$ cat config.mk
export PLATFORM = asap7
export DESIGN_NAME = serial_bypass_subtractor
export DESIGN_NICKNAME = d
export VERILOG_FILES = /design/src/rtl/serial_bypass_subtractor_pkg.sv /design/src/rtl/serial_bypass_subtractor_sub_group_bypass.sv /design/src/rtl/serial_bypass_subtractor.sv
export SDC_FILE = /design/constraint.sdc
export NUM_CORES = 1
export LEC_CHECK = 0
export ABC_AREA = 1
export BUFFER_PORTS_ARGS = -buffer_cell BUFx4_ASAP7_75t_R
export CORE_ASPECT_RATIO = 1.2
export CORE_MARGIN = 3
export CORE_UTILIZATION = 30
export CORNER = TC
export DETAILED_ROUTE_END_ITERATION = 16
export HOLD_SLACK_MARGIN = 2.0
export PLACE_DENSITY = 0.6
export SLEW_MARGIN = 0
export SYNTH_ARGS = -nofsm -noshare
export SYNTH_HDL_FRONTEND = slang
export SYNTH_HIERARCHICAL = 1
export SYNTH_MINIMUM_KEEP_SIZE = 0
export SYNTH_SLANG_ARGS = --single-unit
export TNS_END_PERCENT = 50
$ cat constraint.sdc
# times in ps, capacitances in fF
create_clock -name clk -period 640 [get_ports clk]
set_clock_uncertainty 15 [all_clocks]
set_input_delay 32 -clock clk [delete_from_list [all_inputs] [get_ports clk]]
set_output_delay 32 -clock clk [all_outputs]
set_load 0.5 [all_outputs]
$ cat src/rtl/serial_bypass_subtractor_pkg.sv
`default_nettype none
// ---- serial_bypass_subtractor_pkg : FSM encoding and default geometry -- rev 1.0 ----
package serial_bypass_subtractor_pkg;

  localparam int DEF_WIDTH   = 32;
  localparam int DEF_GROUP   = 4;
  localparam int DEF_NGROUPS = DEF_WIDTH / DEF_GROUP;

  typedef enum logic [1:0] {
    S_IDLE = 2'd0,
    S_CALC = 2'd1,
    S_DONE = 2'd2
  } state_t;

endpackage
`default_nettype wire

$ cat src/rtl/serial_bypass_subtractor_sub_group_bypass.sv
`default_nettype none
// ---- sub_group_bypass : GROUP-bit ripple a + ~b + cin with all-propagate flag -- rev 1.0 ----
module sub_group_bypass
  import serial_bypass_subtractor_pkg::*;
#(
  parameter int GROUP = DEF_GROUP
) (
  input  logic [GROUP-1:0] a,
  input  logic [GROUP-1:0] b,
  input  logic             cin,
  output logic [GROUP-1:0] diff,
  output logic             cout,
  output logic             all_prop
);

  logic [GROUP:0]   c;
  logic [GROUP-1:0] p;

  assign c[0] = cin;
  assign p    = a ^ ~b;

  for (genvar i = 0; i < GROUP; i++) begin : g_bit
    assign diff[i]  = p[i] ^ c[i];
    assign c[i+1]   = (a[i] & ~b[i]) | (p[i] & c[i]);
  end

  assign cout     = c[GROUP];
  assign all_prop = &p;

endmodule
`default_nettype wire

$ cat src/rtl/serial_bypass_subtractor.sv
`default_nettype none
// ---- serial_bypass_subtractor : GROUP bits per cycle a - b - bin, carry-bypass -- rev 1.0 ----
// ---- Optional signed overflow flag enabled by macro SUB_OVERFLOW_EN.
module serial_bypass_subtractor
  import serial_bypass_subtractor_pkg::*;
#(
  parameter int WIDTH = DEF_WIDTH,
  parameter int GROUP = DEF_GROUP
) (
  input  logic             clk,
  input  logic             rst_n,
  input  logic             in_valid,
  output logic             in_ready,
  input  logic [WIDTH-1:0] a,
  input  logic [WIDTH-1:0] b,
  input  logic             bin,
  output logic             out_valid,
  input  logic             out_ready,
  output logic [WIDTH-1:0] diff,
  output logic             bout,
  output logic             overflow
);

  localparam int NGROUPS = WIDTH / GROUP;
  localparam int KW      = (NGROUPS > 1) ? $clog2(NGROUPS) : 1;

  state_t           state, state_nxt;
  logic [WIDTH-1:0] a_q, b_q, work_q, work_nxt;
  logic             carry_q;
  logic [KW-1:0]    k_q;
  logic [GROUP-1:0] grp_a, grp_b, grp_diff;
  logic             grp_ripple, grp_all_prop, grp_cout;
  logic             accept, last;

  assign in_ready  = (state == S_IDLE);
  assign out_valid = (state == S_DONE);
  assign accept    = in_ready && in_valid;
  assign last      = (k_q == KW'(NGROUPS - 1));

  assign grp_a = a_q[int'(k_q) * GROUP +: GROUP];
  assign grp_b = b_q[int'(k_q) * GROUP +: GROUP];

  sub_group_bypass #(.GROUP(GROUP)) u_group (
    .a        (grp_a),
    .b        (grp_b),
    .cin      (carry_q),
    .diff     (grp_diff),
    .cout     (grp_ripple),
    .all_prop (grp_all_prop)
  );

  // Fully propagating group forwards its carry-in unchanged.
  assign grp_cout = grp_all_prop ? carry_q : grp_ripple;

  always_comb begin
    work_nxt = work_q;
    work_nxt[int'(k_q) * GROUP +: GROUP] = grp_diff;
  end

  always_ff @(posedge clk or negedge rst_n) begin
    if (!rst_n) state <= S_IDLE;
    else        state <= state_nxt;
  end

  always_comb begin
    state_nxt = state;
    case (state)
      S_IDLE:  if (in_valid)  state_nxt = S_CALC;
      S_CALC:  if (last)      state_nxt = S_DONE;
      S_DONE:  if (out_ready) state_nxt = S_IDLE;
      default:                state_nxt = S_IDLE;
    endcase
  end

  always_ff @(posedge clk or negedge rst_n) begin
    if (!rst_n) begin
      a_q     <= '0;
      b_q     <= '0;
      work_q  <= '0;
      carry_q <= 1'b0;
      k_q     <= '0;
      diff    <= '0;
      bout    <= 1'b0;
    end else if (accept) begin
      a_q     <= a;
      b_q     <= b;
      carry_q <= ~bin;
      k_q     <= '0;
    end else if (state == S_CALC) begin
      work_q  <= work_nxt;
      carry_q <= grp_cout;
      if (last) begin
        k_q  <= '0;
        diff <= work_nxt;
        bout <= ~grp_cout;
      end else begin
        k_q  <= k_q + 1'b1;
      end
    end
  end

`ifdef SUB_OVERFLOW_EN
  // At the last group the operand and result MSBs sit at the top of the group.
  always_ff @(posedge clk or negedge rst_n) begin
    if (!rst_n)
      overflow <= 1'b0;
    else if (state == S_CALC && last)
      overflow <= (grp_a[GROUP-1] != grp_b[GROUP-1]) && (grp_diff[GROUP-1] != grp_a[GROUP-1]);
  end
`else
  assign overflow = 1'b0;
`endif

endmodule
`default_nettype wire

Yosys cells after proc, flatten, opt, wreduce, memory -nomap -nowiden

Index checks and enable logic that the tools add are counted.
W data, S select, Z words.

Register bits after elaboration: 135
Input bits: 69
Output and inout port bits: 36
Word-level logic and storage cells: 63

Add/subtract/negate cells: 2
Equality and inequality tests: 6
Shift-type cells: 4
Multiplexer cells: 11
Bitwise operators: 25
Reduce and logical (&&, ||, !) cells: 7

Operator list:

| cell                      | count |
|---|---|
| $shiftx A32 B6 Y4         | 2 |
| $neg A5 Y33               | 1 |
| $shift A4 B33 Y32 const A | 1 |
| $shiftx A4 B33 Y32        | 1 |
| $bwmux W32                | 1 |
| $mux W3                   | 3 |
| $and A1 B1 Y1             | 8 |
| $not A1 Y1                | 7 |
| $mux W2                   | 3 |
| $pmux W2 S3               | 1 |
| $reduce_and A3 Y1         | 2 |
| $ne A2 B2 Y1 const B      | 2 |
| $not A4 Y4                | 1 |
| $or A1 B1 Y1              | 4 |
| $reduce_and A4 Y1         | 1 |
| $xor A1 B1 Y1             | 4 |
| $xor A4 B4 Y4             | 1 |
| $add A3 B1 Y3 const B     | 1 |
| $eq A3 B3 Y1 const B      | 1 |
| $mux W1                   | 3 |
| $eq A2 B1 Y1 const B      | 1 |
| $eq A2 B2 Y1 const B      | 1 |
| $logic_not A2 Y1          | 1 |
| $ne A2 B1 Y1 const B      | 1 |
| other kinds (3)           | 3 |

Depth between registers and ports, before layout

Gate-level depths: netlist (run 1).

Depth after elaboration: 14
Mapped depth: 20
Depth with buffers taken out: 18

Hierarchy

Netlist (run 1), hierarchy kept.

By module, submodules not included:

| module                   | instances | cells each | area an instance (µm²) | sequential area each (µm²) |
|---|---|---|---|---|
| serial_bypass_subtractor | 1         | 756        | 106.930                | 49.659 |
| sub_group_bypass         | 1         | 19         | 2.304                  | 0.000 |

Worst setup path after synthesis (run 1)

Ideal clock, no wire load.

Path type: reg2reg
Start point: register k_q[1]
End point: register work_q[11]
Setup time: 25.5 ps
Data arrival time: 560.7 ps
Required time: 599.5 ps
Path slack: 38.8 ps
Stages on the path, launching flop included: 20
Buffers on the path: 3
Cell sequence: DFFASRHQNx1 -> BUFx3 -> BUFx6f -> INVx3 -> BUFx2 -> AOI21x1 -> OAI21x1 -> NAND2x1 -> INVx1 -> FAx1 -> INVx1 -> FAx1 -> INVx1 -> FAx1 -> INVx1 -> FAx1 -> INVx1 -> NAND3x1 -> NAND2x1 -> AOI21x1

RTL lines:

| item                     | RTL line                                        | RTL |
|---|---|---|
| start: declaration       | serial_bypass_subtractor.sv:30                  | `logic [KW-1:0] k_q;` |
| start signal: assignment | serial_bypass_subtractor.sv:97                  | `k_q <= k_q + 1'b1;` |
| $shiftx A32 B6 Y4 (*)    | serial_bypass_subtractor.sv:40                  | `assign grp_a = a_q[int'(k_q) * GROUP +: GROUP];` |
| net grp_a[0]             | serial_bypass_subtractor.sv:31                  | `logic [GROUP-1:0] grp_a, grp_b, grp_diff;` |
| $xor A4 B4 Y4            | serial_bypass_subtractor_sub_group_bypass.sv:20 | `assign p = a ^ ~b;` |
| $and A1 B1 Y1            | serial_bypass_subtractor_sub_group_bypass.sv:24 | `assign c[i+1] = (a[i] & ~b[i]) \| (p[i] & c[i]);` |
| $or A1 B1 Y1 (*)         | serial_bypass_subtractor_sub_group_bypass.sv:24 |  |
| $and A1 B1 Y1 (*)        | serial_bypass_subtractor_sub_group_bypass.sv:24 |  |
| $or A1 B1 Y1 (*)         | serial_bypass_subtractor_sub_group_bypass.sv:24 |  |
| $and A1 B1 Y1 (*)        | serial_bypass_subtractor_sub_group_bypass.sv:24 |  |
| $or A1 B1 Y1 (*)         | serial_bypass_subtractor_sub_group_bypass.sv:24 |  |
| $xor A1 B1 Y1 (*)        | serial_bypass_subtractor_sub_group_bypass.sv:23 | `assign diff[i] = p[i] ^ c[i];` |
| net grp_diff[3]          | serial_bypass_subtractor.sv:31                  |  |
| $shiftx A4 B33 Y32 (*)   | serial_bypass_subtractor.sv:57                  | `work_nxt[int'(k_q) * GROUP +: GROUP] = grp_diff;` |
| $bwmux W32 (*)           | serial_bypass_subtractor.sv:57                  |  |
| end signal: assignment   | serial_bypass_subtractor.sv:90                  | `work_q <= work_nxt;` |
| end: declaration         | serial_bypass_subtractor.sv:28                  | `logic [WIDTH-1:0] a_q, b_q, work_q, work_nxt;` |

Mark *: on every way through the listed nets, which the timed path passes. The rest lies on a longest branch.
A chain may end at the register's enable or synchronous reset.

Worst setup path in the final report (run 1)

Start point: register k_q[0]
End point: register work_q[6]

RTL lines:

| item                   | RTL line |
|---|---|
| $shiftx A32 B6 Y4 (*)  | serial_bypass_subtractor.sv:40 |
| net grp_a[0]           | serial_bypass_subtractor.sv:31 |
| $xor A4 B4 Y4          | serial_bypass_subtractor_sub_group_bypass.sv:20 |
| $and A1 B1 Y1          | serial_bypass_subtractor_sub_group_bypass.sv:24 |
| $or A1 B1 Y1 (*)       | serial_bypass_subtractor_sub_group_bypass.sv:24 |
| $and A1 B1 Y1 (*)      | serial_bypass_subtractor_sub_group_bypass.sv:24 |
| $or A1 B1 Y1 (*)       | serial_bypass_subtractor_sub_group_bypass.sv:24 |
| $xor A1 B1 Y1 (*)      | serial_bypass_subtractor_sub_group_bypass.sv:23 |
| net grp_diff[2]        | serial_bypass_subtractor.sv:31 |
| $shiftx A4 B33 Y32 (*) | serial_bypass_subtractor.sv:57 |
| $bwmux W32 (*)         | serial_bypass_subtractor.sv:57 |

Marked as above.

==> summary.txt, run 1 <==
Timing
  • Setup TNS: 0 ps
  • Crit path time final: around 580 ps
  • Measured slew at the worst slew-check pin: 256.9 ps
  • RSZ-0062 raised after global routing: false
  • WHS: approximately 7.0 ps
  • Pins Over Slew Limit: 0
  • Endpoints failing hold: 0
  • Final worst-path cycle share: between 90% and 100%
  • Final setup viols: 0
  • Worst setup slack after layout: 61.68 ps
  • Relative slew slack: between 10% and 20%
  • F_max: 1.729 GHz

Synth
  • Leading area contributor after synthesis: DFFASRHQNx1
  • FFs w/ async S/R, synth: 100.0%
  • Synth Flop Type: DFFASRHQNx1
  • Synth cell count leaders: DFFASRHQNx1, AOI21x1, INVx1
  • Most numerous cell in the Yosys netlist: DFFASRHQNx1
  • Area contributors post-synth: DFFASRHQNx1, AOI21x1, NOR2x1
  • Synth Register Bits: 131
  • Syn Inst Count: 775
  • Avg Synthesized Cell Area: 0.1409 um2
  • Mapped Area: 109.2 um2
  • Synth cell types: 25
  • Seq/Total Area, Yosys: between 40% and 50%
  • Synth Warn #: 33
  • Top cell type's share of synthesized area: 45.46%

Floorplanning
  • Die width: between 20 and 25 um
  • Core outline area: 356.8 um2
  • Initial Util: between 30 and 40%
  • # IOs: 105
  • Die Area: 630.0 um2
  • Die height: between 20 and 30 um
  • Site row count: 76

Routing
  • First-pass DRT Iterations: 4
  • Post-route M2 wirelength: 983 um
  • M3 WL: 1269 um
  • Drt total wl: 2591 um
  • DRC violations left: 0
  • Iter 0 DRT Violations: 161
  • Routed vias: 7,942
  • Antenna-violating nets left: 0
  • Wire per inst: ~1.9 um
  • M4 wire len: 273 um
  • Vias/cell: roughly 6

Clock network
  • H-tree levels: 4
  • CTS Root Cell: BUFx4
  • Clock tree buffer depth: 2
  • Clk sink count: between 100 and 150
  • TritonCTS clock tree: done
  • Clock slew seen by the registers of the worst setup and hold paths: 16 ps
  • Num CTS Buffers: 17
  • Clk Latency, worst-skew pair: 87 ps

Finish
  • Fin nets: roughly 1,300
  • Fillers: 1,769
  • Ant diodes: 0
  • Final Non-Filler Cells: 1,360
  • Area growth syn-to-layout: 35.48%
  • Layout cell share with drive strength beyond 1: 34.69%

Global route
  • Tot GR Track Use: 4.995%
  • First-pass GRT wire length: 4077 um
  • Overflow after GRT: 0
  • Largest net degree at the start of global routing: 132
  • Number of global-route vias before repair: between 7,000 and 8,000

Critical path
  • Critical path's most frequent cell: INVx1
  • CP Buf/Inv Count: 5
  • CP max FO: between 60 and 70
  • Type of the worst setup path: flop to flop
  • Crit path max-delay family: buffers and inverters
  • CP startpoint kind: flop
  • Crit-path slowest cell: FAx1
  • Critical Path RT: between 600 and 700 ps
  • Crit path largest cell delay: 82 ps
  • Critical-path cell list: BUFx6f > OR2x2 > AOI21x1 > OAI21x1 > NAND2x1 > INVx1 > FAx1 > INVx1 > FAx1 > INVx1 > FAx1 > INVx1 > NAND3x1 > NAND2x1 > AOI21x1
  • Critical Path Sink Type: flop
  • Crit path DAT: 621 ps

Worst hold path
  • Min-delay worst type: input pin to asynchronous set/reset pin

Pwr
  • Leak Pwr: 101.4 nW
  • Power Total: 1.813 mW
  • Maximum VDD drop: 0.004585 V
  • Total power per unit cell area: between 10,000 and 15,000 nW/um2

Placement
  • Post-placement cell count: 1,120
  • GP Congestion: 0.5292
  • IO Port Bufs: 103
  • Setup WS pre-CTS: 72.86 ps
  • Post-detailed-placement half-perimeter wirelength: 1774 um

Run
  • Max cap viols: 0

Status
  • Outcome: finished clean
-- worst register-to-register path, delay by kind of cell, from the launching register on --
kind | cells | stage delay, ps
AOI/OAI and AO/OA | 3 | 43
adders and majority gates | 3 | 128
buffers and inverters | 5 | 159
DFF | 1 | 64
and+or+nand+nor | 4 | 142
-- sequential cells by signal, indices dropped and copies added (netlist names) --
| signal | cells |
|---|---|
| k_q | 3 |
| carry_q | 1 |
| state | 2 |
| bout | 1 |
| diff | 32 |
| work_q | 28 |
| a_q | 32 |
| b_q | 32 |
-- layout make-up --
class                           count  area [um2]  area share, %
Timing Repair Buffer              322       27.72          18.73
Clock inverter                     13       1.633          1.103
Inverter                          101       4.476          3.025
Tie cell                          132       5.774          3.901
Multi-Input combinational cell    490       50.65          34.23
Sequential cell                   131       49.66          33.56
Tap cell                          152       4.432          2.995
Clock buffer                       19       3.645          2.463
-- per-stage QoR --
| step | instance area (um2) | utilization [%] |
|---|---|---|
| finish | 148.0 | 41.48 |
| detailed placement | 126.8 | 35.54 |
| global route | 148.0 | 41.48 |
| CTS | 146.9 | 41.17 |
| floorplan | 114.9 | - |
| global placement | 126.8 | 35.54 |
-- worst paths after layout --
path | from | to | slack [ps] | cells after the start
worst min register to register | diff[31]$_DFFE_PN0P_ | diff[31]$_DFFE_PN0P_ | 43 | 1
worst max register to register | k_q[0]$_DFFE_PN0P_ | work_q[6]$_DFFE_PN0P_ | 62 | 15
worst max-delay path | k_q[0]$_DFFE_PN0P_ | work_q[6]$_DFFE_PN0P_ | 62 | 15
worst min-delay path | rst_n | diff[12]$_DFFE_PN0P_ | 7 | 6
max in group asynchronous | rst_n | a_q[6]$_DFFE_PN0P_ | 472 | 8
min in group clk | b[1] | b_q[1]$_DFFE_PN0P_ | 8 | 5
-- cell usage in the layout (no fill, tap or decap), drive strengths merged, types with 4 or more instances in the layout --
master | Yosys | final
OR2 | 24 | 24
NOR2 | 85 | 85
AND2 | 29 | 29
DFFASRHQN | 131 | 131
FA | 4 | 4
AO21 | 72 | 72
BUF | 51 | 341
OAI21 | 51 | 51
NAND3 | 21 | 21
XNOR2 | 4 | 4
TIEHI | 1 | 131
NAND2 | 80 | 80
AOI21 | 116 | 116
INV | 101 | 112
-- report_power, final --
part           internal, mW  total (mW)  leakage [nW]  switching (mW)
combinational         0.433        1.09          70.9           0.652
clock                 0.128       0.241          6.87           0.113
sequential            0.415       0.486          23.6          0.0704
total                 0.977        1.81           101           0.836
-- kinds of logic after synthesis --
logic type / after synthesis / synth area share [%]
compound gates: 241 / 23.85
xor+xnor: 4 / 0.6407
fa+ha+maj: 4 / 0.7475
buf+inv: 152 / 8.089
flops: 131 / 45.46
other cells: 2 / 0.08009
simple gates: 241 / 21.13
-- layer usage --
metal	vias to the layer above	GRT usage (%)	share of wire, %
M1	3140	-	-
M2	4447	10.61	38
M5	0	1.196	2.5
M3	309	9.859	49
M7	-	0	0
M6	0	0	0
M4	46	2.687	11
-- repair_timing --
item / CTS / global route
hold endpoints to repair: 139 / 11
hold buffers: 203 / 3
resized for setup: 0 / 0
setup buffers: 0 / 0
(Power assumes the default switching activity.)
==> run 2, diff against run 1 <==
HOLD_SLACK_MARGIN = 15.0   (was 2.0)
==> run 2 against run 1 <==
Against the previous run: combinational power about the same; count of clock-buffer cells in the layout unchanged; global-route usage increased by 0.10 points; register-to-register slack improved by 2 ps; critical path depth unchanged; sequential power about the same; die area unchanged; cell count increased by 4.9%; cell area increased by 3.3%.
==> summary.txt, run 2 (synthesized netlist as in run 1, its figures left out) <==
Pwr
  • Maximum VDD drop: 0.004627 V (was 0.004585 V)
  • Clock group share of total power: 13.2% (was 13.3%)
  • Power Total: 1.824 mW (was 1.813 mW)
  • Combinational Power Share: 60.1% (was 59.9%)
  • Switch Pwr: 840.6 uW (was 836.0 uW)
  • Total power per unit cell area: 11,930 nW/um2 (was 12,250 nW/um2)
  • Switching Share: 46.10% (was 46.12%)
  • Leak Pwr: 106.0 nW (was 101.4 nW)
  • Sequential power share: 26.7% (was 26.8%)
  • Internal: 982.8 uW (was 976.8 uW)

Timing
  • Setup TNS: 0 ps (unchanged)
  • Measured slew at the worst slew-check pin: 277.2 ps (was 256.9 ps)
  • Pins Over Slew Limit: 0 (unchanged)
  • Final setup viols: 0 (unchanged)
  • Endpoints failing hold: 0 (unchanged)
  • Final worst-path cycle share: 89.98% (was 90.36%)
  • Relative slew slack: 13.38% (was 19.71%)
  • WHS: 21.23 ps (was 6.957 ps)
  • Crit path time final: 575.8 ps (was 578.3 ps)
  • RSZ-0062 raised after global routing: false (unchanged)
  • F_max: 1.737 GHz (was 1.729 GHz)

Global route
  • Number of global-route vias before repair: 7,770 (was 7,565)
  • First-pass GRT wire length: 4167 um (was 4077 um)
  • Largest net degree at the start of global routing: 131 (was 132)
  • Overflow after GRT: 0 (unchanged)
  • Tot GR Track Use: 5.097% (was 4.995%)

Floorplanning
  • Die Area: 630.0 um2 (unchanged)
  • Site row count: 76 (unchanged)
  • Die width: 23.42 um (unchanged)
  • Die height: 26.90 um (unchanged)
  • # IOs: 105 (unchanged)
  • Core outline area: 356.8 um2 (unchanged)
  • Initial Util: 30.61% (unchanged)

Clock network
  • TritonCTS clock tree: done (unchanged)
  • H-tree levels: 4 (unchanged)
  • Cts repair resizes: 0 (unchanged)
  • Post-CTS setup buffer count: 0 (unchanged)
  • CTS Root Cell: BUFx4 (unchanged)
  • Clock tree buffer depth: 2 (unchanged)
  • Clk Latency, worst-skew pair: 88 ps (was 87 ps)
  • Num CTS Buffers: 17 (unchanged)
  • Clk sink count: 131 (unchanged)
  • Clock slew seen by the registers of the worst setup and hold paths: 16 ps (about the same)

Finish
  • Ant diodes: 0 (unchanged)
  • Sequential standard cell area: 49.66 um2 (unchanged)
  • Fin area: 152.8 um2 (was 148.0 um2)
  • Commonest non-fill, non-tap cell in the layout: BUFx2 (unchanged)
  • Area occupied by multi-input gates: 50.65 um2 (unchanged)
  • Biggest regs: a_q x32, b_q x32, diff x32 (unchanged)
  • Fillers: 1,733 (was 1,769)
  • Layout cell share with drive strength beyond 1: 38.07% (was 34.69%)
  • Fin nets: 1,334 (was 1,268)
  • Area growth syn-to-layout: 39.88% (was 35.48%)
  • Most frequent cells in the layout: BUFx2, DFFASRHQNx1, TIEHIx1 (unchanged)

Placement
  • Area after DPL: 126.8 um2 (unchanged)
  • GP Congestion: 0.5292 (unchanged)
  • IO Port Bufs: 103 (unchanged)
  • Post-detailed-placement half-perimeter wirelength: 1774 um (unchanged)

Critical path
  • Critical Path Sink Type: flop (unchanged)
  • CP startpoint kind: flop (unchanged)
  • Critical Path RT: 682 ps (was 683 ps)
  • CP max FO: 61 (unchanged)
  • Type of the worst setup path: flop to flop (unchanged)
  • Crit path DAT: 617 ps (was 621 ps)

Routing
  • First-pass DRT Iterations: 3 (was 4)
  • DRC violations left: 0 (unchanged)
  • Antenna-violating nets left: 0 (unchanged)
  • Vias/cell: 5.827 (was 5.840)
  • Wire per inst: 1.900 um (was 1.905 um)
  • Iter 0 DRT Violations: 151 (was 161)
  • Routed vias: 8,310 (was 7,942)
  • Drt total wl: 2709 um (was 2591 um)

Worst hold path
  • Min-delay worst type: input pin to asynchronous set/reset pin (unchanged)

Run
  • Max cap viols: 0 (unchanged)

Status
  • Outcome: finished clean (unchanged)
[run 2: changes by cell type in the layout (fill, tap and decap cells not counted)]
| cell | previous run | this run |
|---|---|---|
| BUFx2 | 207 | 273 |
[run 2: final timing paths]
| kind | startpoint | end | slack [ps] | cells past startpoint |
|---|---|---|---|---|
| min in group clk | b[9] | b_q[9]$_DFFE_PN0P_ | 24 | 6 |
| setup / recovery | k_q[0]$_DFFE_PN0P_ | work_q[6]$_DFFE_PN0P_ | 64 | 15 |
| hold / removal | rst_n | diff[12]$_DFFE_PN0P_ | 21 | 7 |
| max in group asynchronous | rst_n | b_q[25]$_DFFE_PN0P_ | 459 | 8 |
| hold reg to reg | diff[31]$_DFFE_PN0P_ | diff[31]$_DFFE_PN0P_ | 43 | 1 |
| setup reg to reg | k_q[0]$_DFFE_PN0P_ | work_q[6]$_DFFE_PN0P_ | 64 | 15 |
[run 2: per-stage QoR]
| stage | setup slack, ps | utilization [%] | instances |
|---|---|---|---|
| floorplan | 38.80 | - | 905 |
| CTS | 71.38 | 41.74 | 1383 |
| detailed placement | 72.86 | 35.54 | 1120 |
| global placement | 76.61 | 35.54 | 1120 |
| finish | 64.15 | 42.82 | 1426 |
| global route | 40.65 | 42.82 | 1426 |
[run 2: timing repair]
item                                    CTS  global route
hold buffers                            231            41
endpoints found under the setup margin    0             0
hold endpoints to repair                199           107
[run 2: final cells by class]
| type | instances | area share [%] |
|---|---|---|
| clock inverters | 13 | 1.069 |
| flip-flops and latches | 131 | 32.50 |
| well taps | 152 | 2.901 |
| tie cells | 132 | 3.779 |
| inverters | 101 | 2.929 |
| repair buffers | 388 | 21.29 |
| multi-input cells | 490 | 33.15 |
| clock buffers | 19 | 2.386 |
[run 2: metal layers]
layer | routed length (um) | global-route usage (%)
M4 | 270 | 2.712
M5 | 75 | 1.196
M7 | 0 | 0
M2 | 1002 | 10.60
M3 | 1360 | 10.30
M6 | 0 | 0
[run 2: worst max-delay path: stages (launching register included)]
cell and delay [ps]:
DFFASRHQNx1 64, BUFx6f 49, OR2x2 41, AOI21x1 14
OAI21x1 15, NAND2x1 25, INVx1 17, FAx1 24
INVx1 17, FAx1 22, INVx1 17, FAx1 82
INVx1 60, NAND3x1 39, NAND2x1 20, AOI21x1 15
[run 2: power groups by stage]
stage / clock (mW) / combinational [mW] / sequential, mW
global route: 0.251 / 1.16 / 0.493
detailed placement: 0 / 1.01 / 0.492
CTS: 0.244 / 1.10 / 0.487
global placement: 0 / 1.00 / 0.493
floorplan: 0 / 0.843 / 0.481
finish: 0.242 / 1.10 / 0.486
